==> config.mk <==
export PLATFORM = asap7
export DESIGN_NAME = ra_bist
export DESIGN_NICKNAME = d
export VERILOG_FILES = /design/src/rtl/ra_bist_pkg.sv /design/src/rtl/ra_bist_patgen.sv /design/src/rtl/ra_bist.sv
export SDC_FILE = /design/constraint.sdc
export NUM_CORES = 1
export LEC_CHECK = 0
export ABC_AREA = 1
export BUFFER_PORTS_ARGS = -buffer_cell BUFx4_ASAP7_75t_R
export CAP_MARGIN = 20
export CORE_ASPECT_RATIO = 1.4
export CORE_MARGIN = 1
export CORE_UTILIZATION = 53
export CORNER = TC
export DETAILED_ROUTE_END_ITERATION = 7
export MAX_ROUTING_LAYER = M5
export PLACE_DENSITY_LB_ADDON = 0.05
export SLEW_MARGIN = 20
export SYNTH_ARGS = -nofsm -noshare
export SYNTH_HDL_FRONTEND = slang
export SYNTH_SLANG_ARGS = --single-unit
export TNS_END_PERCENT = 20
==> constraint.sdc <==
# times in ps, capacitances in fF
create_clock -name clk -period 623 [get_ports clk]
set_clock_uncertainty 20 [all_clocks]
set_input_delay 124.6 -clock clk [delete_from_list [all_inputs] [get_ports clk]]
set_output_delay 124.6 -clock clk [all_outputs]
set_load 1 [all_outputs]
==> src/rtl/ra_bist_pkg.sv <==
// ra_bist_pkg: shared definitions for the ra_bist March C- engine.
// Holds the bist_ctl / bist_status bit positions, the March element codes
// (which are also the fail_elem encoding), the pattern select codes, the FSM
// state encoding and small per-element helper functions.
package ra_bist_pkg;

    // bist_ctl bit positions
    localparam int CTL_START  = 0;
    localparam int CTL_ABORT  = 1;
    localparam int CTL_STOP   = 2;
    localparam int CTL_CHK_R1 = 3;
    localparam int CTL_PAT_LO = 4;
    localparam int CTL_PAT_HI = 5;

    // bist_status bit positions
    localparam int ST_BUSY    = 0;
    localparam int ST_DONE    = 1;
    localparam int ST_FAIL    = 2;
    localparam int ST_ELEM_LO = 4;
    localparam int ST_ADR_LO  = 8;
    localparam int ST_CNT_LO  = 16;
    localparam int ST_FAIL_R0 = 24;
    localparam int ST_FAIL_R1 = 25;

    // March C- elements; the value is reported in fail_elem
    typedef enum logic [2:0] {
        ELEM_E0 = 3'd0,  // up,   W D0
        ELEM_E1 = 3'd1,  // up,   R D0, W D1
        ELEM_E2 = 3'd2,  // up,   R D1, W D0
        ELEM_E3 = 3'd3,  // down, R D0, W D1
        ELEM_E4 = 3'd4,  // down, R D1, W D0
        ELEM_E5 = 3'd5   // down, R D0
    } elem_e;

    // Background pattern selects (D0); D1 is always ~D0
    typedef enum logic [1:0] {
        PAT_ZERO = 2'd0,
        PAT_55   = 2'd1,
        PAT_ADR  = 2'd2,
        PAT_0F   = 2'd3
    } pat_e;

    typedef enum logic [2:0] {
        S_IDLE = 3'd0,
        S_WR   = 3'd1,
        S_RD   = 3'd2,
        S_WAIT = 3'd3,
        S_CMP  = 3'd4,
        S_NEXT = 3'd5,
        S_DONE = 3'd6
    } state_e;

    // Down elements walk the address space from the top
    function automatic logic elem_down(input elem_e e);
        return (e == ELEM_E3) || (e == ELEM_E4) || (e == ELEM_E5);
    endfunction

    // Every element except the final read-only sweep writes
    function automatic logic elem_has_write(input elem_e e);
        return (e != ELEM_E5);
    endfunction

    // Polarity expected on the read of an element (1 = D1)
    function automatic logic elem_rd_pol(input elem_e e);
        return (e == ELEM_E2) || (e == ELEM_E4);
    endfunction

    // Polarity written by an element (1 = D1)
    function automatic logic elem_wr_pol(input elem_e e);
        return (e == ELEM_E1) || (e == ELEM_E3);
    endfunction

endpackage

==> src/rtl/ra_bist_patgen.sv <==
// ra_bist_patgen: combinational expected/write data generator.
// Produces D0 for the selected background at a given address, or D1 = ~D0
// when pol is set. The address pattern packs as many whole copies of the
// address as fit in DW and leaves the remaining top bits zero.
import ra_bist_pkg::*;

module ra_bist_patgen #(
    parameter int AW = 5,
    parameter int DW = 32
) (
    input  pat_e          pat,
    input  logic [AW-1:0] adr,
    input  logic          pol,
    output logic [DW-1:0] dat
);

    logic [DW-1:0] rep_s;
    logic [DW-1:0] base_s;

    // Build the background word and apply the requested polarity
    always_comb begin
        rep_s = '0;
        for (int i = 0; i < DW / AW; i++) begin
            rep_s[i*AW +: AW] = adr;
        end
        case (pat)
            PAT_ZERO: base_s = '0;
            PAT_55:   base_s = {(DW/2){2'b01}};
            PAT_ADR:  base_s = rep_s;
            PAT_0F:   base_s = {(DW/8){8'h0F}};
            default:  base_s = '0;
        endcase
        dat = pol ? ~base_s : base_s;
    end

endmodule

==> src/rtl/ra_bist.sv <==
// ra_bist: March C- self-test engine and array port mux.
// While busy the engine owns the r0/r1/w0 array ports; otherwise the
// functional ports from control pass straight through. All status is held
// in flops and assembled into bist_status.
// Optional build macro RA_BIST_DIAG_EN: captures the expected and observed
// data of the first mismatch on fail_exp/fail_got (tied to zero otherwise).
import ra_bist_pkg::*;

module ra_bist #(
    parameter int AW     = 5,
    parameter int DW     = 32,
    parameter int RD_LAT = 1
) (
    input  logic          clk,
    input  logic          rst_n,
    input  logic [31:0]   bist_ctl,
    output logic [31:0]   bist_status,
    input  logic          f_r0_enb,
    input  logic          f_r1_enb,
    input  logic          f_w0_enb,
    input  logic [AW-1:0] f_r0_adr,
    input  logic [AW-1:0] f_r1_adr,
    input  logic [AW-1:0] f_w0_adr,
    input  logic [DW-1:0] f_w0_dat,
    output logic          ra_r0_enb,
    output logic          ra_r1_enb,
    output logic          ra_w0_enb,
    output logic [AW-1:0] ra_r0_adr,
    output logic [AW-1:0] ra_r1_adr,
    output logic [AW-1:0] ra_w0_adr,
    output logic [DW-1:0] ra_w0_dat,
    input  logic [DW-1:0] ra_r0_dat,
    input  logic [DW-1:0] ra_r1_dat,
    output logic [DW-1:0] fail_exp,
    output logic [DW-1:0] fail_got
);

    localparam int WCW = (RD_LAT > 2) ? $clog2(RD_LAT) : 1;
    localparam logic [WCW-1:0] WAIT_LAST = WCW'((RD_LAT > 1) ? (RD_LAT - 2) : 0);
    localparam logic [WCW-1:0] WAIT_ONE  = WCW'(1);
    localparam logic [AW-1:0]  ADR_ONE   = AW'(1);

    state_e         state_q, state_d;
    elem_e          elem_q, elem_d;
    logic [AW-1:0]  adr_q, adr_d;
    logic [WCW-1:0] wait_q, wait_d;
    logic           start_prev_q, start_prev_d;
    pat_e           pat_q, pat_d;
    logic           chk_r1_q, chk_r1_d;
    logic           stop_q, stop_d;
    logic           busy_q, busy_d;
    logic           done_q, done_d;
    logic           fail_q, fail_d;
    logic [2:0]     fail_elem_q, fail_elem_d;
    logic [AW-1:0]  fail_adr_q, fail_adr_d;
    logic [7:0]     fail_cnt_q, fail_cnt_d;
    logic           fail_r0_q, fail_r0_d;
    logic           fail_r1_q, fail_r1_d;

    logic           start_edge_s;
    logic           go_done_s;
    logic           pat_pol_s;
    logic [DW-1:0]  pat_dat_s;
    logic           mis_r0_s;
    logic           mis_r1_s;
    logic           first_mis_s;
    logic           ctl_unused_s;

    assign ctl_unused_s = ^bist_ctl[31:6];
    assign start_edge_s = bist_ctl[CTL_START] & ~start_prev_q;

    // Writes use the element's write polarity, every other state the read one
    assign pat_pol_s = (state_q == S_WR) ? elem_wr_pol(elem_q) : elem_rd_pol(elem_q);

    ra_bist_patgen #(
        .AW (AW),
        .DW (DW)
    ) u_patgen (
        .pat (pat_q),
        .adr (adr_q),
        .pol (pat_pol_s),
        .dat (pat_dat_s)
    );

    assign mis_r0_s    = (ra_r0_dat != pat_dat_s);
    assign mis_r1_s    = chk_r1_q && (ra_r1_dat != pat_dat_s);
    assign first_mis_s = (state_q == S_CMP) && (mis_r0_s || mis_r1_s) && !fail_q;

    // Next-state, address walk and status update
    always_comb begin
        state_d      = state_q;
        elem_d       = elem_q;
        adr_d        = adr_q;
        wait_d       = wait_q;
        start_prev_d = bist_ctl[CTL_START];
        pat_d        = pat_q;
        chk_r1_d     = chk_r1_q;
        stop_d       = stop_q;
        busy_d       = busy_q;
        done_d       = done_q;
        fail_d       = fail_q;
        fail_elem_d  = fail_elem_q;
        fail_adr_d   = fail_adr_q;
        fail_cnt_d   = fail_cnt_q;
        fail_r0_d    = fail_r0_q;
        fail_r1_d    = fail_r1_q;
        go_done_s    = 1'b0;

        case (state_q)
            S_IDLE, S_DONE: begin
                if (start_edge_s) begin
                    state_d     = S_WR;
                    elem_d      = ELEM_E0;
                    adr_d       = '0;
                    wait_d      = '0;
                    pat_d       = pat_e'(bist_ctl[CTL_PAT_HI:CTL_PAT_LO]);
                    chk_r1_d    = bist_ctl[CTL_CHK_R1];
                    stop_d      = bist_ctl[CTL_STOP];
                    busy_d      = 1'b1;
                    done_d      = 1'b0;
                    fail_d      = 1'b0;
                    fail_elem_d = 3'd0;
                    fail_adr_d  = '0;
                    fail_cnt_d  = 8'd0;
                    fail_r0_d   = 1'b0;
                    fail_r1_d   = 1'b0;
                end else begin
                    state_d = state_q;
                end
            end
            S_WR: begin
                state_d = S_NEXT;
            end
            S_RD: begin
                wait_d = '0;
                if (RD_LAT > 1) begin
                    state_d = S_WAIT;
                end else begin
                    state_d = S_CMP;
                end
            end
            S_WAIT: begin
                if (wait_q == WAIT_LAST) begin
                    state_d = S_CMP;
                end else begin
                    wait_d = wait_q + WAIT_ONE;
                end
            end
            S_CMP: begin
                if (mis_r0_s || mis_r1_s) begin
                    fail_d    = 1'b1;
                    fail_r0_d = fail_r0_q | mis_r0_s;
                    fail_r1_d = fail_r1_q | mis_r1_s;
                    if (fail_cnt_q != 8'hFF) begin
                        fail_cnt_d = fail_cnt_q + 8'd1;
                    end else begin
                        fail_cnt_d = fail_cnt_q;
                    end
                    if (!fail_q) begin
                        fail_elem_d = elem_q;
                        fail_adr_d  = adr_q;
                    end else begin
                        fail_elem_d = fail_elem_q;
                    end
                end else begin
                    fail_d = fail_q;
                end
                if ((mis_r0_s || mis_r1_s) && stop_q) begin
                    go_done_s = 1'b1;
                end else if (elem_has_write(elem_q)) begin
                    state_d = S_WR;
                end else begin
                    state_d = S_NEXT;
                end
            end
            S_NEXT: begin
                if (elem_down(elem_q) ? (adr_q == '0) : (adr_q == '1)) begin
                    if (elem_q == ELEM_E5) begin
                        go_done_s = 1'b1;
                    end else begin
                        // every element after E0 opens with a read
                        elem_d  = elem_e'(elem_q + 3'd1);
                        adr_d   = elem_down(elem_d) ? '1 : '0;
                        state_d = S_RD;
                    end
                end else begin
                    adr_d   = elem_down(elem_q) ? (adr_q - ADR_ONE) : (adr_q + ADR_ONE);
                    state_d = (elem_q == ELEM_E0) ? S_WR : S_RD;
                end
            end
            default: begin
                state_d = S_IDLE;
                busy_d  = 1'b0;
            end
        endcase

        // abort wins over whatever transition the running state chose
        if (busy_q && bist_ctl[CTL_ABORT]) begin
            go_done_s = 1'b1;
        end else begin
            go_done_s = go_done_s;
        end

        if (go_done_s) begin
            state_d = S_DONE;
            busy_d  = 1'b0;
            done_d  = 1'b1;
        end else begin
            state_d = state_d;
        end
    end

    // Engine state and status registers
    always_ff @(posedge clk or negedge rst_n) begin
        if (!rst_n) begin
            state_q      <= S_IDLE;
            elem_q       <= ELEM_E0;
            adr_q        <= '0;
            wait_q       <= '0;
            start_prev_q <= 1'b0;
            pat_q        <= PAT_ZERO;
            chk_r1_q     <= 1'b0;
            stop_q       <= 1'b0;
            busy_q       <= 1'b0;
            done_q       <= 1'b0;
            fail_q       <= 1'b0;
            fail_elem_q  <= 3'd0;
            fail_adr_q   <= '0;
            fail_cnt_q   <= 8'd0;
            fail_r0_q    <= 1'b0;
            fail_r1_q    <= 1'b0;
        end else begin
            state_q      <= state_d;
            elem_q       <= elem_d;
            adr_q        <= adr_d;
            wait_q       <= wait_d;
            start_prev_q <= start_prev_d;
            pat_q        <= pat_d;
            chk_r1_q     <= chk_r1_d;
            stop_q       <= stop_d;
            busy_q       <= busy_d;
            done_q       <= done_d;
            fail_q       <= fail_d;
            fail_elem_q  <= fail_elem_d;
            fail_adr_q   <= fail_adr_d;
            fail_cnt_q   <= fail_cnt_d;
            fail_r0_q    <= fail_r0_d;
            fail_r1_q    <= fail_r1_d;
        end
    end

    assign bist_status = {6'd0, fail_r1_q, fail_r0_q, fail_cnt_q, 3'd0, fail_adr_q,
                          1'b0, fail_elem_q, 1'b0, fail_q, done_q, busy_q};

    // Array port mux: engine owns the ports only while busy
    always_comb begin
        if (busy_q) begin
            ra_r0_enb = (state_q == S_RD);
            ra_r1_enb = (state_q == S_RD) && chk_r1_q;
            ra_w0_enb = (state_q == S_WR);
            ra_r0_adr = adr_q;
            ra_r1_adr = adr_q;
            ra_w0_adr = adr_q;
            ra_w0_dat = pat_dat_s;
        end else begin
            ra_r0_enb = f_r0_enb;
            ra_r1_enb = f_r1_enb;
            ra_w0_enb = f_w0_enb;
            ra_r0_adr = f_r0_adr;
            ra_r1_adr = f_r1_adr;
            ra_w0_adr = f_w0_adr;
            ra_w0_dat = f_w0_dat;
        end
    end

`ifdef RA_BIST_DIAG_EN
    logic [DW-1:0] fail_exp_q, fail_exp_d;
    logic [DW-1:0] fail_got_q, fail_got_d;

    // Capture expected/observed data of the first mismatch, clear on start
    always_comb begin
        fail_exp_d = fail_exp_q;
        fail_got_d = fail_got_q;
        if (start_edge_s && !busy_q) begin
            fail_exp_d = '0;
            fail_got_d = '0;
        end else if (first_mis_s) begin
            fail_exp_d = pat_dat_s;
            fail_got_d = mis_r0_s ? ra_r0_dat : ra_r1_dat;
        end else begin
            fail_exp_d = fail_exp_q;
        end
    end

    // Diagnostic capture registers
    always_ff @(posedge clk or negedge rst_n) begin
        if (!rst_n) begin
            fail_exp_q <= '0;
            fail_got_q <= '0;
        end else begin
            fail_exp_q <= fail_exp_d;
            fail_got_q <= fail_got_d;
        end
    end

    assign fail_exp = fail_exp_q;
    assign fail_got = fail_got_q;
`else
    logic diag_unused_s;
    assign diag_unused_s = first_mis_s;
    assign fail_exp      = '0;
    assign fail_got      = '0;
`endif

endmodule
==> metrics.yaml, run 1 <==
clock_network:
  cts_setup_buffers: 0
  ctsResizeCount: 0
  cts_sinks: 37
  clkTransAtPathRegs_ps: 24
  h-tree-depth: 2
  clockRootBuffer: "BUFx4"
  holdBufCountCts: 0
  cts_buffers: 5
  cts_buffer_depth: 2
  clock_latency_ps: 56
  cts_tree: "built"
synth:
  ys_seq_area_share_pct: 12.9
  syn-cell-area_um2: 109
  avgSynthCellArea_um2: 0.102
  synth_cells: 1063
  ys_seq_elements: 37
  synth.distinct_cells: 36
  synth_warnings: 1
final_layout:
  num-fill-cells: 1270
  stdcell_count: 1389
  utilization_pct: 64.1
  fin_nets: 1414
  n_antenna_cell: 0
  areaGrowthSynthToFinish_pct: 19.0
  drive_gt1_share_pct: 22.1
global_route:
  grt_overflow: 0
  grt_pass1_wl_um: 4120
  grt_max_degree: 66
  grt_usage_pct: 15.4
  grt_pass1_vias: 8581
placement:
  dp_hpwl_um: 2230
  finalWeightedCongestion: 0.627
  port-buffer-count: 192
  pre_cts_ws_ps: 43.9
  dpl.cell_count: 1381
timing:
  tightest_slew_ps: 193
  setup_viol: 0
  layout_min_cycle_time_ps: 594
  clock.fmax_ghz: 1.68
  post-route-period-util_pct: 95.3
  fin_setup_tns_ps: 0
  drv_slew: 0
  rsz0062_at_grt: "no"
  final_hold_viol_count: 0
  final.setup.worst_slack_ps: 29.3
  slew-limit-headroom_pct: 39.8
routing:
  wire_per_inst_um: 1.88
  drtIter0Drc: 136
  ant_nets: 0
  vias_per_cell: 6.45
  drc: 0
  first_pass_iters: 4
  drt_wl_total_um: 2620
  vias: 8959
job:
  maxCapViolCount: 0
pwr:
  sw_frac_of_total_pct: 58.5
  power_density_nw_per_um2: 9340
  comb_power_share_pct: 87.0
  seq_power_share_pct: 8.4
  switchingPower_uw: 706
  power_frac_clock_pct: 4.6
  internal_power_uw: 502
  p_leak_nw: 97.4
  power_mw: 1.21
  peakVddDrop_v: 0.00316
floorplanning:
  io_pins: 294
  coreArea_um2: 202
  die_y_um: 18.9
  die_width_um: 14.1
  fp.dieArea_um2: 267
  start_util_pct: 53.9
  fp-row-count: 62
critical_path:
  worst-setup-path-type: "flop to primary output"
  worstPathRequired_ps: 478
  r2r_cells: 18
  startpoint_type: "flop"
  r2r-end: "fail_elem_q[2]"
  end_kind: "primary output"
  endpoint: "ra_w0_dat[4]"
  r2r_start: "state_q[1]"
  critPathArrivalTime_ps: 449
  crit_start: "state_q[1]"
  timing.reg2reg.setup_slack_ps: 38
  critPathMaxFanout: 35
min_path:
  hold_path_class: "flop to flop"
run_status:
  status: "completed"
[layout by cell type (no fill, tap or decap), types with 11 or more instances in the layout]
master	Yosys	final
AND2x2	19	19
NOR2x1	158	158
BUFx4	1	197
NAND3x1	52	52
TIELOx1	1	75
AND3x1	36	36
AO21x1	75	75
INVx1	160	160
TIEHIx1	1	37
NAND2x1	123	123
OA21x2	13	13
INVx2	14	14
XOR2x2	11	11
OAI21x1	44	44
AOI21x1	159	159
DFFASRHQNx1	37	37
[per-stage QoR]
| step | instance area, µm² | hold WS, ps |
|---|---|---|
| final | 129 | 39.0 |
| after global routing | 129 | 41.3 |
| after CTS | 129 | 38.7 |
| after detailed placement | 128 | 39.2 |
| after global placement | 128 | 38.9 |
| after floorplan | 113 | 36.4 |
[area by class of cell]
class | count | area (µm²) | area share [%]
clock buffer | 8 | 1.06 | 0.823
inverter | 175 | 7.89 | 6.10
multi-input combinational | 730 | 76.8 | 59.4
sequential | 37 | 14.0 | 10.8
tap | 124 | 3.62 | 2.80
tie | 112 | 4.90 | 3.79
timing repair buffer | 203 | 21.0 | 16.2
[power groups by stage]
stage,Sequential (mW),Combinational (mW),Clock [mW]
6_report,0.102,1.05,0.0555
5_1_grt,0.103,1.10,0.0582
4_1_cts,0.102,1.05,0.0563
3_5_place_dp,0.104,1.05,0
3_3_place_gp,0.104,1.05,0
2_1_floorplan,0.101,0.905,0
[worst max-delay path, stage by stage, from the launching register on]
cell         delay, ps
DFFASRHQNx1         95
NAND3x2             41
OAI21x1             31
BUFx6f              50
AOI21x1             38
INVx2               25
NAND2x1             30
NOR2x1              19
AO21x1              29
BUFx4               26
[cell usage after synthesis]
cell type / n / area [µm²]
NAND3x1: 52 / 8.34
INVx3: 1 / 0.0729
FAx1: 2 / 0.408
AO32x1: 7 / 0.816
OAI22x1: 5 / 0.729
BUFx3: 8 / 0.700
TIEHIx1: 1 / 0.0437
NOR2x1: 158 / 13.8
NAND2x1: 123 / 10.8
OAI21x1: 44 / 5.13
AO22x1: 2 / 0.262
BUFx4: 1 / 0.102
BUFx6f: 6 / 0.875
OR3x1: 6 / 0.525
INVx1: 160 / 7.00
NOR3x1: 4 / 0.642
AOI22x1: 2 / 0.292
OR4x1: 1 / 0.102
NAND2x2: 1 / 0.146
XNOR2x2: 3 / 0.481
OA21x2: 13 / 1.33
TIELOx1: 1 / 0.0437
AO21x1: 75 / 6.56
INVx2: 14 / 0.816
AND3x1: 36 / 3.15
OA211x2: 2 / 0.233
NOR2x2: 1 / 0.146
DFFASRHQNx1: 37 / 14.0
AOI21x1: 159 / 18.5
BUFx12f: 2 / 0.525
AND4x1: 1 / 0.102
BUFx4f: 5 / 0.583
AND2x2: 19 / 1.66
XOR2x2: 11 / 1.76
BUFx2: 97 / 7.07
NAND3x2: 3 / 0.875
[metal layers]
| layer | part of all wire [%] | vias to the layer above | global-route usage (%) | routed length (µm) |
|---|---|---|---|---|
| M1 | - | 3615 | - | - |
| M2 | 32 | 4672 | 23.9 | 834 |
| M3 | 53 | 483 | 26.7 | 1400 |
| M4 | 8.3 | 189 | 2.00 | 218 |
| M5 | 6.3 | 0 | 4.36 | 165 |
| M6 | 0 | 0 | - | 0 |
| M7 | 0 | - | - | 0 |
[worst min path at each step]
stage / from / end / slack, ps / cells after the start
2_1_floorplan: fail_cnt_q[7] / fail_cnt_q[7] / 36 / 1
3_3_place_gp: fail_cnt_q[7] / fail_cnt_q[7] / 39 / 1
3_5_place_dp: fail_cnt_q[7] / fail_cnt_q[7] / 39 / 1
4_1_cts: fail_cnt_q[7] / fail_cnt_q[7] / 39 / 1
5_1_grt: fail_cnt_q[7] / fail_cnt_q[7] / 41 / 1
6_report: fail_cnt_q[7] / fail_cnt_q[7] / 39 / 1
[sequential cells by signal, summed over array words and instances (netlist names)]
signal,count
adr_q,5
busy_q,1
chk_r1_q,1
done_q,1
elem_q,3
fail_adr_q,5
fail_cnt_q,8
fail_elem_q,3
fail_q,1
fail_r0_q,1
fail_r1_q,1
pat_q,2
start_prev_q,1
state_q,3
stop_q,1
[kinds of logic after synthesis]
| group | Yosys count | synth area share [%] |
|---|---|---|
| adders and majority gates | 2 | 0.376 |
| AOI/OAI and AO/OA | 309 | 31.2 |
| DFF | 37 | 12.9 |
| xor gates and xnor gates | 14 | 2.07 |
| other | 2 | 0.0805 |
| buffers and inverters | 294 | 16.3 |
| and+or+nand+nor | 405 | 37.1 |
Power figures use the tool's default switching activity.
==> run 2: changes to the inputs <==
CORE_UTILIZATION = 45   (was 53)
==> run 2 against run 1 <==
  * Cell area is 0.64% higher
  * First-iteration DRC count is 8.8% higher
  * Count of clock-buffer cells in the layout is 1 lower
  * Wire length is 7.0% higher
  * Die area is 16% higher
  * Setup slack worse by 3.8 ps
  * Largest cell class unchanged
==> metrics.yaml, run 2 (synthesis gave the netlist of run 1 again) <==
critical_path:
  worst-setup-path-type: "flop to primary output"  # unchanged
  critPathMaxFanout: 56  # was 35
  worstPathRequired_ps: 478  # about the same
  startpoint_type: "flop"  # unchanged
  critPathArrivalTime_ps: 453  # was 449 ps
  end_kind: "primary output"  # unchanged
clock_network:
  clkTransAtPathRegs_ps: 22  # was 24 ps
  h-tree-depth: 2  # unchanged
  cts_setup_buffers: 0  # unchanged
  cts_sinks: 37  # unchanged
  cts_buffers: 5  # unchanged
  holdBufCountCts: 0  # unchanged
  cts_tree: "built"  # unchanged
  cts_buffer_depth: 2  # unchanged
  clock_latency_ps: 56  # about the same
  clockRootBuffer: "BUFx4"  # unchanged
floorplanning:
  die_y_um: 20.4  # was 18.9 µm
  io_pins: 294  # unchanged
  coreArea_um2: 236  # was 202 µm²
  die_width_um: 15.1  # was 14.1 µm
  fp.dieArea_um2: 309  # was 267 µm²
  start_util_pct: 46.0  # was 53.9%
  fp-row-count: 67  # was 62
routing:
  wl_m4_um: 146  # was 218 µm
  drt_wl_total_um: 2800  # was 2620 µm
  ant_nets: 0  # unchanged
  vias: 8974  # was 8,959
  first_pass_iters: 4  # unchanged
  vias_per_cell: 6.40  # was 6.45
  wl_m3_um: 1480  # was 1400 µm
  wire_per_inst_um: 2.00  # was 1.88 µm
  drtIter0Drc: 148  # was 136
  drc: 0  # unchanged
  drt-m2-wl_um: 926  # was 834 µm
timing:
  final_hold_viol_count: 0  # unchanged
  final.setup.worst_slack_ps: 25.5  # was 29.3 ps
  slew-limit-headroom_pct: 36.1  # was 39.8%
  hold_ws_ps: 37.6  # was 39.0 ps
  clock.fmax_ghz: 1.67  # was 1.68 GHz
  layout_min_cycle_time_ps: 597  # was 594 ps
  fin_setup_tns_ps: 0  # unchanged
  tightest_slew_ps: 205  # was 193 ps
  rsz0062_at_grt: "no"  # unchanged
  drv_slew: 0  # unchanged
  setup_viol: 0  # unchanged
  post-route-period-util_pct: 95.9  # was 95.3%
placement:
  port-buffer-count: 192  # unchanged
  dp_hpwl_um: 2400  # was 2230 µm
  pre_cts_ws_ps: 47.4  # was 43.9 ps
  finalWeightedCongestion: 0.630  # was 0.627
pwr:
  sw_frac_of_total_pct: 58.8  # was 58.5%
  seq_power_share_pct: 8.3  # was 8.4%
  peakVddDrop_v: 0.00262  # was 0.00316 V
  power_density_nw_per_um2: 9340  # about the same
  internal_power_uw: 501  # was 502 µW
  switchingPower_uw: 714  # was 706 µW
  p_leak_nw: 98.5  # was 97.4 nW
  power_frac_clock_pct: 3.6  # was 4.6%
  comb_power_share_pct: 88.0  # was 87.0%
global_route:
  grt_usage_pct: 14.1  # was 15.4%
  grt_pass1_vias: 8593  # was 8,581
  grt_overflow: 0  # unchanged
  grt_max_degree: 66  # unchanged
  grt_pass1_wl_um: 4270  # was 4120 µm
job:
  maxCapViolCount: 0  # unchanged
final_layout:
  final_cell_mix: "BUFx4, INVx1, AOI21x1, NOR2x1, NAND2x1"  # unchanged
  top_register: "fail_cnt_q"  # unchanged
  utilization_pct: 55.0  # was 64.1%
  n_antenna_cell: 0  # unchanged
  final_common_cell: "BUFx4"  # unchanged
  areaGrowthSynthToFinish_pct: 19.7  # was 19.0%
  num-fill-cells: 1505  # was 1,270
  fin_nets: 1418  # was 1,414
  drive_gt1_share_pct: 22.5  # was 22.1%
  largest_reg_flops: 8  # unchanged
  layout_top_registers: "fail_cnt_q x8, adr_q x5, fail_adr_q x5"  # unchanged
run_status:
  status: "completed"  # unchanged
min_path:
  hold_path_class: "flop to flop"  # unchanged
## run 2: cell count changes in the layout (fill, tap and decap cells not counted)
cell,change
NAND3x2,+1
BUFx3,+2
NAND2x2,+1
INVx1,-1
BUFx8,-1
BUFx24,+1
BUFx2,+1
BUFx10,-3
NAND3x1,-1
INVx2,+1
BUFx6f,+3
NAND2x1,-1
## run 2: cell type report
class | count | area, µm² | share of cell area (%)
timing repair buffer | 207 | 21.6 | 16.6
tie | 112 | 4.90 | 3.77
inverter | 175 | 7.90 | 6.07
multi-input combinational | 730 | 77.0 | 59.2
clock buffer | 7 | 0.758 | 0.583
tap | 134 | 3.91 | 3.00
sequential | 37 | 14.0 | 10.8
## run 2: what timing repair did
item	4_1_cts	5_1_grt
endpoints found under the hold margin	0	0
gates resized for setup	0	3
endpoints found under the setup margin	0	4
## run 2: path summary, 6_finish.rpt
| path | start | end | slack (ps) | cells after the start |
|---|---|---|---|---|
| max reg2reg | elem_q[2] | fail_adr_q[0] | 37 | 16 |
| min in group asynchronous | rst_n | elem_q[2] | 57 | 1 |
| min | fail_cnt_q[7] | fail_cnt_q[7] | 38 | 1 |
| min reg2reg | fail_cnt_q[7] | fail_cnt_q[7] | 38 | 1 |
| max in group asynchronous | rst_n | fail_cnt_q[2] | 491 | 1 |
| max | elem_q[2] | ra_w0_dat[4] | 26 | 10 |
## run 2: layer usage
layer	vias up	GRT usage, %	part of all wire, %
M5	0	4.77	8.8
M3	445	24.9	53
M4	212	1.52	5.2
M2	4697	21.0	33
M6	0	-	0
M1	3620	-	-
M7	-	-	0
## run 2: power groups by stage
stage / logic [mW] / clock network, mW / registers (mW)
6_report: 1.07 / 0.0442 / 0.101
5_1_grt: 1.12 / 0.0474 / 0.103
4_1_cts: 1.07 / 0.0454 / 0.101
3_5_place_dp: 1.07 / 0 / 0.103
3_3_place_gp: 1.06 / 0 / 0.103
2_1_floorplan: 0.905 / 0 / 0.101
## run 2: stage by stage
step	cell area [µm²]	cells	power, mW
after floorplan	113	1173	1.01
after global placement	129	1395	1.17
after detailed placement	129	1395	1.17
after CTS	130	1402	1.22
after global routing	130	1402	1.27
final	130	1402	1.21
## run 2: critical path: stages (launching register included)
cell and delay, ps:
DFFASRHQNx1 83, INVx2 30, AOI21x1 20, OAI21x1 24, BUFx24 39, AOI21x1 41, INVx2 28, NAND2x2 22
NOR2x1 19, AO21x1 30, BUFx4 27
==> run 3: changes to the inputs <==
PLACE_DENSITY_LB_ADDON = 0.25   (was 0.05)
==> run 3 against run 2 <==
  * Clock power is 13% higher
  * Global-route usage is 0.26 points lower
  * Sequential share of layout area hardly changed
  * Largest power group unchanged
==> metrics.yaml, run 3 (synthesis gave the netlist of run 1 again) <==
run_status:
  status: "completed"  # unchanged
floorplanning:
  coreArea_um2: 236  # unchanged
  die_y_um: 20.4  # unchanged
  start_util_pct: 46.0  # unchanged
  fp.dieArea_um2: 309  # unchanged
  io_pins: 294  # unchanged
  fp-row-count: 67  # unchanged
  die_width_um: 15.1  # unchanged
routing:
  first_pass_iters: 3  # was 4
  vias_per_cell: 6.41  # was 6.40
  vias: 9034  # was 8,974
  drtIter0Drc: 121  # was 148
  drc: 0  # unchanged
  drt_wl_total_um: 2750  # was 2800 µm
  ant_nets: 0  # unchanged
  wire_per_inst_um: 1.95  # was 2.00 µm
global_route:
  grt_usage_pct: 13.9  # was 14.1%
  grt_max_degree: 66  # unchanged
  grt_pass1_wl_um: 4240  # was 4270 µm
  grt_pass1_vias: 8697  # was 8,593
  grt_overflow: 0  # unchanged
critical_path:
  critPathArrivalTime_ps: 466  # was 453 ps
  worst-setup-path-type: "flop to primary output"  # unchanged
  r2r_start: "elem_q[1]"  # was elem_q[2]
  end_kind: "primary output"  # unchanged
  timing.reg2reg.setup_slack_ps: 31  # was 37 ps
  r2r-end: "fail_elem_q[0]"  # was fail_adr_q[0]
  worstPathRequired_ps: 478  # about the same
  endpoint: "ra_w0_dat[5]"  # was ra_w0_dat[4]
  startpoint_type: "flop"  # unchanged
  critPathMaxFanout: 62  # was 56
  crit_start: "elem_q[1]"  # was elem_q[2]
  r2r_cells: 18  # was 16
placement:
  dp_hpwl_um: 2350  # was 2400 µm
  postPlaceCellArea_um2: 129  # about the same
  port-buffer-count: 192  # unchanged
  finalWeightedCongestion: 0.634  # was 0.630
  pre_cts_ws_ps: 51.5  # was 47.4 ps
timing:
  final.setup.worst_slack_ps: 12.6  # was 25.5 ps
  fin_setup_tns_ps: 0  # unchanged
  hold_ws_ps: 37.7  # was 37.6 ps
  rsz0062_at_grt: "no"  # unchanged
  drv_slew: 0  # unchanged
  post-route-period-util_pct: 98.0  # was 95.9%
  clock.fmax_ghz: 1.64  # was 1.67 GHz
  final_hold_viol_count: 0  # unchanged
  setup_viol: 0  # unchanged
  layout_min_cycle_time_ps: 610  # was 597 ps
  tightest_slew_ps: 190  # was 205 ps
  slew-limit-headroom_pct: 40.6  # was 36.1%
min_path:
  min_delay_path_depth: 1  # unchanged
  hold_path_class: "flop to flop"  # unchanged
final_layout:
  layout_top_registers: "fail_cnt_q x8, adr_q x5, fail_adr_q x5"  # unchanged
  top_register: "fail_cnt_q"  # unchanged
  drive_gt1_share_pct: 22.7  # was 22.5%
  n_antenna_cell: 0  # unchanged
  final_cell_area_um2: 131  # was 130 µm²
  fin_nets: 1424  # was 1,418
  largest_reg_flops: 8  # unchanged
  final_cell_mix: "BUFx4, INVx1, AOI21x1, NOR2x1, NAND2x1"  # unchanged
  areaGrowthSynthToFinish_pct: 20.2  # was 19.7%
  final_common_cell: "BUFx4"  # unchanged
clock_network:
  cts_buffers: 5  # unchanged
  cts_tree: "built"  # unchanged
  cts_sinks: 37  # unchanged
  h-tree-depth: 2  # unchanged
  clkTransAtPathRegs_ps: 26  # was 22 ps
  clockRootBuffer: "BUFx4"  # unchanged
  cts_buffer_depth: 2  # unchanged
  holdBufCountCts: 0  # unchanged
  clock_latency_ps: 57  # was 56 ps
pwr:
  power_mw: 1.22  # was 1.21 mW
  p_leak_nw: 99.7  # was 98.5 nW
  peakVddDrop_v: 0.00271  # was 0.00262 V
  power_density_nw_per_um2: 9360  # was 9340 nW/µm²
job:
  maxCapViolCount: 0  # unchanged
-- run 3: cell count changes in the layout (fill, tap and decap cells not counted) --
| cell | delta |
|---|---|
| NAND2x1 | +1 |
| NAND3x2 | -1 |
| BUFx2 | -1 |
| BUFx3 | +6 |
| NAND3x1 | +1 |
| BUFx8 | -1 |
| INVx6 | +1 |
| INVx4 | +1 |
| NAND2x2 | -1 |
| BUFx12f | +1 |
-- run 3: layout make-up --
class                   instances  area, µm²
clock buffers                   6      0.714
clock inverters                 2      0.204
fillers                      1448        106
inverters                     175       7.90
multi-input cells             730       76.8
flip-flops and latches         37       14.0
well taps                     134       3.91
tie cells                     112       4.90
repair buffers                213       22.2
-- run 3: how the worst min path moves through the flow --
stage,from,endpoint,slack (ps)
global placement,fail_cnt_q[7],fail_cnt_q[7],38
floorplan,fail_cnt_q[7],fail_cnt_q[7],36
detailed placement,fail_cnt_q[7],fail_cnt_q[7],39
global route,fail_cnt_q[7],fail_cnt_q[7],40
CTS,fail_cnt_q[7],fail_cnt_q[7],38
finish,fail_cnt_q[7],fail_cnt_q[7],38
-- run 3: routing by layer --
layer  vias up  routed length, µm  global-route usage, %
M1        3636                  -                      -
M2        4701                869                   20.4
M6           0                  0                      -
M7           -                  0                      -
M3         496               1500                   25.0
M5           0                206                   3.92
M4         201                175                   1.81
-- run 3: report_power, final --
group / switching [mW] / leakage, nW / internal (mW)
Combinational: 0.672 / 92.7 / 0.401
Clock: 0.0269 / 1.16 / 0.0232
Sequential: 0.0192 / 5.79 / 0.0814
-- run 3: critical path, cell delays in order, from the launching register on --
cell	delay, ps
DFFASRHQNx1	75
BUFx3	31
AOI21x1	17
OAI21x1	18
BUFx24	35
BUFx12f	46
AOI21x1	15
INVx2	19
NAND2x1	24
NOR2x1	24
AO21x1	31
BUFx4	27
-- run 3: per-stage QoR --
step | utilization, % | cells
2_1_floorplan | - | 1173
3_3_place_gp | 54.6 | 1395
3_5_place_dp | 54.6 | 1395
4_1_cts | 55.0 | 1403
5_1_grt | 55.3 | 1409
6_report | 55.3 | 1409
-- run 3: what timing repair did --
| action | 4_1_cts | 5_1_grt |
|---|---|---|
| setup buffers | 0 | 6 |
| endpoints found under the setup margin | 0 | 19 |
| resized for setup | 0 | 4 |
